[src/rtl/shift_pattern_detector_pkg.sv]
// Shared constants for the serial shift register / pattern detector.
package shift_pattern_detector_pkg;
    localparam logic       DIR_RIGHT   = 1'b0;
    localparam logic       DIR_LEFT    = 1'b1;
    localparam int         DEF_WIDTH   = 10;
    localparam int         DEF_PAT_LEN = 2;
    localparam logic [1:0] DEF_PATTERN = 2'b01;
    localparam int         DEF_CNT_W   = 8;
endpackage

[src/rtl/shift_pattern_window.sv]
// Sliding window over the bits leaving the shift register; flags and counts pattern hits.
module shift_pattern_window
    import shift_pattern_detector_pkg::*;
#(
    parameter int                 PAT_LEN = DEF_PAT_LEN,
    parameter logic [PAT_LEN-1:0] PATTERN = PAT_LEN'(DEF_PATTERN),
    parameter int                 CNT_W   = DEF_CNT_W
) (
    input  logic             clock,
    input  logic             reset,
    input  logic             shift_strobe,
    input  logic             flush,
    input  logic             bit_in,
    input  logic             clear_count,
    output logic             match,
    output logic [CNT_W-1:0] match_count
);
    localparam int                FILL_W    = $clog2(PAT_LEN + 1);
    localparam logic [FILL_W-1:0] FILL_FULL = FILL_W'(PAT_LEN);

    logic [PAT_LEN-1:0] r_hist;
    logic [FILL_W-1:0]  r_fill;
    logic               r_match;
    logic [CNT_W-1:0]   r_count;

    logic [PAT_LEN-1:0] w_hist_next;
    logic [FILL_W-1:0]  w_fill_next;
    logic               w_hit;

    generate
        if (PAT_LEN == 1) begin : g_hist1
            assign w_hist_next = bit_in;
        end else begin : g_histn
            assign w_hist_next = {r_hist[PAT_LEN-2:0], bit_in};
        end
    endgenerate

    // fill gates hits until a full pattern's worth of bits has been seen since reset/load
    assign w_fill_next = (r_fill == FILL_FULL) ? r_fill : r_fill + FILL_W'(1);
    assign w_hit       = shift_strobe && (w_hist_next == PATTERN) && (w_fill_next == FILL_FULL);

    always_ff @(posedge clock or posedge reset) begin
        if (reset) begin
            r_hist  <= '0;
            r_fill  <= '0;
            r_match <= 1'b0;
            r_count <= '0;
        end else begin
            if (flush) begin
                r_hist  <= '0;
                r_fill  <= '0;
                r_match <= 1'b0;
            end else if (shift_strobe) begin
                r_hist  <= w_hist_next;
                r_fill  <= w_fill_next;
                r_match <= w_hit;
            end
            if (clear_count)
                r_count <= '0;
            else if (w_hit && (r_count != '1))
                r_count <= r_count + CNT_W'(1);
        end
    end

    assign match       = r_match;
    assign match_count = r_count;
endmodule

[src/rtl/shift_pattern_detector.sv]
// Bidirectional shift register with parallel load, watching its own serial output for a pattern.
module shift_pattern_detector
    import shift_pattern_detector_pkg::*;
#(
    parameter int                 WIDTH       = DEF_WIDTH,
    parameter logic [WIDTH-1:0]   RESET_VALUE = WIDTH'(1) << (WIDTH - 1),
    parameter int                 PAT_LEN     = DEF_PAT_LEN,
    parameter logic [PAT_LEN-1:0] PATTERN     = PAT_LEN'(DEF_PATTERN),
    parameter int                 CNT_W       = DEF_CNT_W
) (
    input  logic             clock,
    input  logic             reset,
    input  logic             enable,
    input  logic             dir,
    input  logic             in,
    input  logic             load,
    input  logic [WIDTH-1:0] load_data,
    input  logic             clear_count,
    output logic [WIDTH-1:0] data,
    output logic             out,
    output logic             match,
    output logic [CNT_W-1:0] match_count
);
    logic [WIDTH-1:0] r_data;
    logic             w_shift;

    // load wins over a simultaneous shift request
    assign w_shift = enable & ~load;
    assign out     = (dir == DIR_LEFT) ? r_data[WIDTH-1] : r_data[0];

    always_ff @(posedge clock or posedge reset) begin
        if (reset)
            r_data <= RESET_VALUE;
        else if (load)
            r_data <= load_data;
        else if (w_shift)
            r_data <= (dir == DIR_LEFT) ? {r_data[WIDTH-2:0], in} : {in, r_data[WIDTH-1:1]};
    end

    shift_pattern_window #(
        .PAT_LEN (PAT_LEN),
        .PATTERN (PATTERN),
        .CNT_W   (CNT_W)
    ) u_window (
        .clock        (clock),
        .reset        (reset),
        .shift_strobe (w_shift),
        .flush        (load),
        .bit_in       (out),
        .clear_count  (clear_count),
        .match        (match),
        .match_count  (match_count)
    );

    assign data = r_data;
endmodule
[config.mk]
export PLATFORM = ihp-sg13g2
export DESIGN_NAME = shift_pattern_detector
export DESIGN_NICKNAME = d
export VERILOG_FILES = /design/src/rtl/shift_pattern_detector_pkg.sv /design/src/rtl/shift_pattern_window.sv /design/src/rtl/shift_pattern_detector.sv
export SDC_FILE = /design/constraint.sdc
export NUM_CORES = 1
export LEC_CHECK = 0
export ABC_AREA = 0
export BUFFER_PORTS_ARGS = -buffer_cell sg13g2_buf_2
export CORE_MARGIN = 25
export CORE_UTILIZATION = 38
export CTS_CLUSTER_SIZE = 4
export DETAILED_ROUTE_END_ITERATION = 16
export PLACE_DENSITY_LB_ADDON = 0.25
export SYNTH_ARGS = -nofsm -noshare
export SYNTH_HDL_FRONTEND = slang
export SYNTH_SLANG_ARGS = --single-unit
[constraint.sdc]
create_clock -name clock -period 1.8 [get_ports clock]
set_clock_uncertainty 0.05 [all_clocks]
set_input_delay 0.18 -clock clock [delete_from_list [all_inputs] [get_ports clock]]
set_output_delay 0.18 -clock clock [all_outputs]
set_load 0.02 [all_outputs]
==> flow_summary.toml, run 1 <==
[detailed_routing]
viasPerCell = 5.77
vias = 1108
antenna_left = 0
wl_per_cell_um = 24.2
drt_iter0_drc = 81
drt_first_pass_iters = 4
drt-total-wl_mm = 4.64
drc = 0

[sta]
fin_crit_sh = 0.615
hold_ws_ns = 0.0767
fmaxAchievable_mhz = 903
post-route-min-period_ns = 1.11
setup_viol = 0
worstMarginPinSlew_ns = 0.253
slew_headroom = 0.899
tns_ns = 0
drv_fanout = 0
hold_viol = 0
slew_viol_final = 0
rsz0062_at_grt = "false"

[yosys]
ys_seq_area_frac = 0.480
yosysWarnings = 1
synth_cell_types = 25
synth_nets = 163
synthCells = 146
synth_area_um2 = 2240
ys.flop_type = "dfrbpq_1"
synth.avg_cell_area_um2 = 15.4
synth-seq-cells = 22

[global_route]
grt_pass1_wl_mm = 7.46
first_global_vias = 1186
antenna_found_initial = 0
track_usage = 0.0428
overflow = 0
grt_max_degree = 9

[die]
fp.dieH_um = 127
taps = 0
dieArea_um2 = 16100
io_pins = 37
initial_utilization = 0.409
die_w_um = 127
fp-row-count = 19
core_area_um2 = 5480

[cts]
cts_buffers = 5
root_buffer = "buf_4"
ctsHoldBuffers = 0
clockBufferDepth = 2
htreeDepth = 2
postCtsSetupBuffers = 0
cts_tree = "done"
cts_sinks = 22
clk_latency_ns = 0.19
cts.clk_slew.worst_paths_ns = 0.04
ctsResizeCount = 0

[final_layout]
multi_input_area_um2 = 1070
nets = 209
area_growth_pct = 19.1
regArea_um2 = 1080
stdcell_count = 192
fillCellCount = 352
layout-drive-gt1-share = 0.229
antennaDiodeCount = 0
fin_util = 0.488

[power]
p_comb_frac = 0.127
p_total_uw = 1050
pwr-share-seq = 0.672
p_sw_frac = 0.192
p_switching_uw = 202
power.share.clock = 0.201
power.leakage_uw = 0.183
p_int_uw = 852
powerDensity_nw_per_um2 = 394
ir_drop_uv = 5950

[status]
status = "finished, final reports clean"

[critical_path]
cp_max_fo = 4
slowest_delay_ns = 0.24
critPathSlowestCell = "or4_1"
crit_path_end_kind = "register"
ff2ff_path_depth = 4
arrival_ns = 1.11
crit_chain = "xnor2_1 -> or3_1 -> or4_1 -> a221oi_1"
start_kind = "register"
cp.required_ns = 1.80
critical-path-top-delay-family = "simple AND/OR/NAND/NOR gates"
crit_type = "register to register"
r2r_end = "u_window.match_count[6]"
cp.depth = 4
reg2reg_setup_slack_ns = 0.69
regToRegStartpoint = "u_window.r_fill[1]"
crit_buf_inv = 0
endpoint = "u_window.match_count[6]"
startpoint = "u_window.r_fill[1]"

[place]
port_buffers = 36
dp.final_hpwl_mm = 3.81
dp_cells = 185
routabilityCongestion = 0.488

[hold_path]
holdCritPathClass = "input port to register"

[run]
drv_cap = 0
==> sequential cells by signal, indices dropped and copies added, names as in the netlist <==
register / cells
data: 10
u_window.match: 1
u_window.match_count: 8
u_window.r_fill: 2
u_window.r_hist: 1
==> worst min-delay path by stage <==
stage / slack [ns] / start / cells past startpoint / end
floorplan: 0.21 / load_data[9] / 1 / data[9]
detailed placement: 0.26 / u_window.match_count[3] / 2 / u_window.match_count[3]
CTS: 0.07 / load_data[9] / 2 / data[9]
global route: 0.08 / load_data[9] / 2 / data[9]
global placement: 0.27 / load_data[9] / 2 / data[9]
finish: 0.08 / load_data[9] / 2 / data[9]
==> power by group through the flow <==
stage / combinational (uW) / sequential [uW] / clock, uW
after floorplan: 73.1 / 724 / 0
after global placement: 133 / 716 / 0
after detailed placement: 136 / 717 / 0
after CTS: 136 / 709 / 215
after global routing: 152 / 713 / 235
final: 134 / 708 / 212
==> cells in the final DEF, fill, tap and decap left out, types with 2 or more instances in the layout <==
cell / instances
and4_1: 2
buf_2: 36
nand4_1: 2
nor2_1: 12
nand3_1: 9
nor4_1: 3
a21oi_1: 7
dfrbpq_1: 22
inv_1: 8
buf_1: 11
or3_1: 2
nor2b_1: 2
o21ai_1: 19
nand2b_1: 12
buf_4: 5
mux2_1: 6
nand2_1: 20
nor3_1: 5
a221oi_1: 2
==> cell usage after synthesis, types with 2 or more instances <==
master	count	area, um^2
buf_1	6	43.5
nand2b_1	12	109
nor3_1	5	45.4
or3_1	2	25.4
inv_1	6	32.7
nor4_1	3	32.7
dfrbpq_1	22	1080
nand4_1	2	21.8
nand3_1	9	81.6
nand2_1	20	145
buf_2	2	18.1
nor2_1	12	87.1
a221oi_1	2	29.0
o21ai_1	19	172
mux2_1	6	109
nor2b_1	2	18.1
and4_1	2	29.0
a21oi_1	7	63.5
==> metal layers <==
layer	track usage	vias up	wire, um
Metal2	0.110	486	2590
Metal3	0.0662	9	2020
Metal4	0	0	30
Metal5	0	-	0
Metal1	-	613	-
==> kinds of logic after synthesis <==
family                 Yosys count  share of synthesized area
AO/OA/AOI/OAI                   29                      0.123
flip-flops                      22                      0.480
multiplexers                     6                     0.0485
AND/OR/NAND/NOR                 73                      0.293
XOR/XNOR                         2                     0.0129
buffers and inverters           14                     0.0420
==> area by class of cell <==
class                      instances  share of cell area
clock buffer                       5              0.0272
clock inverter                     2             0.00407
inverter                           6              0.0122
multi-input combinational        110               0.401
sequential                        22               0.403
timing repair buffer              47               0.152
==> per-stage QoR <==
step / setup WS, ns / instance area (um^2)
floorplan: 0.727 / 2240
global placement: 0.675 / 2590
detailed placement: 0.630 / 2590
CTS: 0.678 / 2670
global route: 0.591 / 2670
finish: 0.693 / 2670
No activity file was read; power rests on OpenSTA's default activity.
==> run 2: changes to the inputs <==
Clock period 1.8 ns to 1.1 ns, I/O delays scaled along.
==> run 2 against run 1 <==
Cell area is 5.2% higher; largest power group unchanged; global-route usage is 0.057 points lower; highest routed layer unchanged; combinational power is 78% higher; clock power is 72% higher; final cell count is 7.3% higher; hold slack worse by 0.052 ns; critical endpoint is now u_window.match_count[1]; first-iteration DRC count is 7.4% lower.
==> flow_summary.toml, run 2 (synthesis results as in run 1) <==
[sta]
hold_viol = 0
fmaxAchievable_mhz = 949
drv_fanout = 0
setup_viol = 0
tns_ns = 0
slew_viol_final = 0
worstMarginPinSlew_ns = 0.203
post-route-min-period_ns = 1.05
fin_crit_sh = 0.958
final.setup.worst_slack_ns = 0.0459
slew_headroom = 0.919

[global_route]
grt_max_degree = 9
overflow = 0
track_usage = 0.0422
first_global_vias = 1194
antenna_found_initial = 0
grt_pass1_wl_mm = 7.45

[power]
p_total_uw = 1760
p_switching_uw = 352
p_comb_frac = 0.136
p_int_uw = 1410
pwr-share-seq = 0.657
ir_drop_uv = 4160
p_sw_frac = 0.200
power.share.clock = 0.207
powerDensity_nw_per_um2 = 625
power.leakage_uw = 0.174

[detailed_routing]
metal3WireLength_mm = 2.11
wl_metal2_mm = 2.66
drt_first_pass_iters = 4
drc = 0
vias = 1185
drt_iter0_drc = 75
wl_per_cell_um = 23.5
viasPerCell = 5.75
wl_metal4_um = 57
antenna_left = 0
drt-total-wl_mm = 4.83

[die]
initial_utilization = 0.409
dieArea_um2 = 16100
die_w_um = 127
fp.dieH_um = 127
fp-row-count = 19
taps = 0
io_pins = 37
core_area_um2 = 5480

[final_layout]
area_growth_pct = 25.3
stdcell_area_um2 = 2810
nets = 223
largest_register_ff_count = 10
fin_util = 0.513
antennaDiodeCount = 0
layout_commonest_cell = "buf_2"
final_cell_mix = "37 x buf_2, 21 x dfrbpq_1, 21 x buf_1"
fillCellCount = 360
layout-drive-gt1-share = 0.238

[run]
drv_cap = 0

[place]
routabilityCongestion = 0.488
placed_area_um2 = 2670
dp.final_hpwl_mm = 3.81
pre_cts_slack_ns = 0.0105
port_buffers = 36

[status]
status = "finished, final reports clean"

[critical_path]
arrival_ns = 1.08
start_kind = "register"
startpoint = "u_window.r_fill[1]"
slowest_delay_ns = 0.21
critPathSlowestCell = "and4_1"
crit_chain = "xnor2_1 -> buf_1 -> nor3_2 -> and4_1 -> mux2_1"
cp_max_fo = 4
crit_path_end_kind = "register"
cp.required_ns = 1.13
regToRegStartpoint = "u_window.r_fill[1]"
crit_type = "register to register"

[cts]
clockBufferDepth = 2
cts_sinks = 22
clk_latency_ns = 0.19
htreeDepth = 2
cts.clk_slew.worst_paths_ns = 0.05
cts_tree = "done"
root_buffer = "buf_4"
cts_buffers = 5

[hold_path]
hold_start = "load_data[4]"
holdCritPathClass = "input port to register"
## run 2: cell types whose count changed in the layout (fill, tap and decap cells not counted)
cell           delta
buf_1            +10
buf_4             +2
buf_2             +1
dfrbpq_1          -1
dfrbpq_2          +1
dlygate4sd3_1     +1
nor4_1            -1
nor4_2            +1
## run 2: area by class of cell
cell class | count | area [um^2] | area share
inverter | 6 | 32.7 | 0.0116
clock inverter | 2 | 10.9 | 0.00387
multi-input combinational | 110 | 1080 | 0.385
sequential | 22 | 1080 | 0.384
clock buffer | 5 | 72.6 | 0.0258
timing repair buffer | 61 | 533 | 0.190
## run 2: critical path, delay by kind of cell, from the launching register on
kind	cells	cell delay, ns
XOR/XNOR	1	0.10
AND/OR/NAND/NOR	2	0.33
buffers and inverters	1	0.08
flip-flops	1	0.20
multiplexers	1	0.17
## run 2: through the flow
stage / std cells / hold WS [ns]
final: 206 / 0.0247
after global routing: 206 / 0.0177
after CTS: 203 / 0.0225
after detailed placement: 195 / 0.204
after global placement: 195 / 0.199
after floorplan: 146 / 0.137
## run 2: power by group through the flow
stage               clock [uW]  sequential [uW]  combinational [uW]
floorplan                    0             1180                 120
global placement             0             1170                 233
detailed placement           0             1170                 236
CTS                        360             1150                 240
global route               403             1160                 266
finish                     364             1150                 239
## run 2: routing by layer
metal	share of wire	track usage
Metal5	0	0
Metal4	0.012	0
Metal2	0.55	0.110
Metal3	0.44	0.0642
## run 2: final timing paths
path / to / slack, ns / cells after the start
max: u_window.match_count[1] / 0.05 / 5
min: data[4] / 0.02 / 3
max reg2reg: u_window.match_count[1] / 0.05 / 5
min reg2reg: u_window.match_count[3] / 0.29 / 2
max in group asynchronous: data[3] / 0.56 / 3
min in group asynchronous: u_window.r_fill[1] / 0.23 / 2
## run 2: what timing repair did
action	4_1_cts	5_1_grt
hold buffers	1	0
gates resized for setup	0	2
hold endpoints to repair	1	0
endpoints found under the setup margin	1	4
pin swaps	0	7
setup buffers	0	3
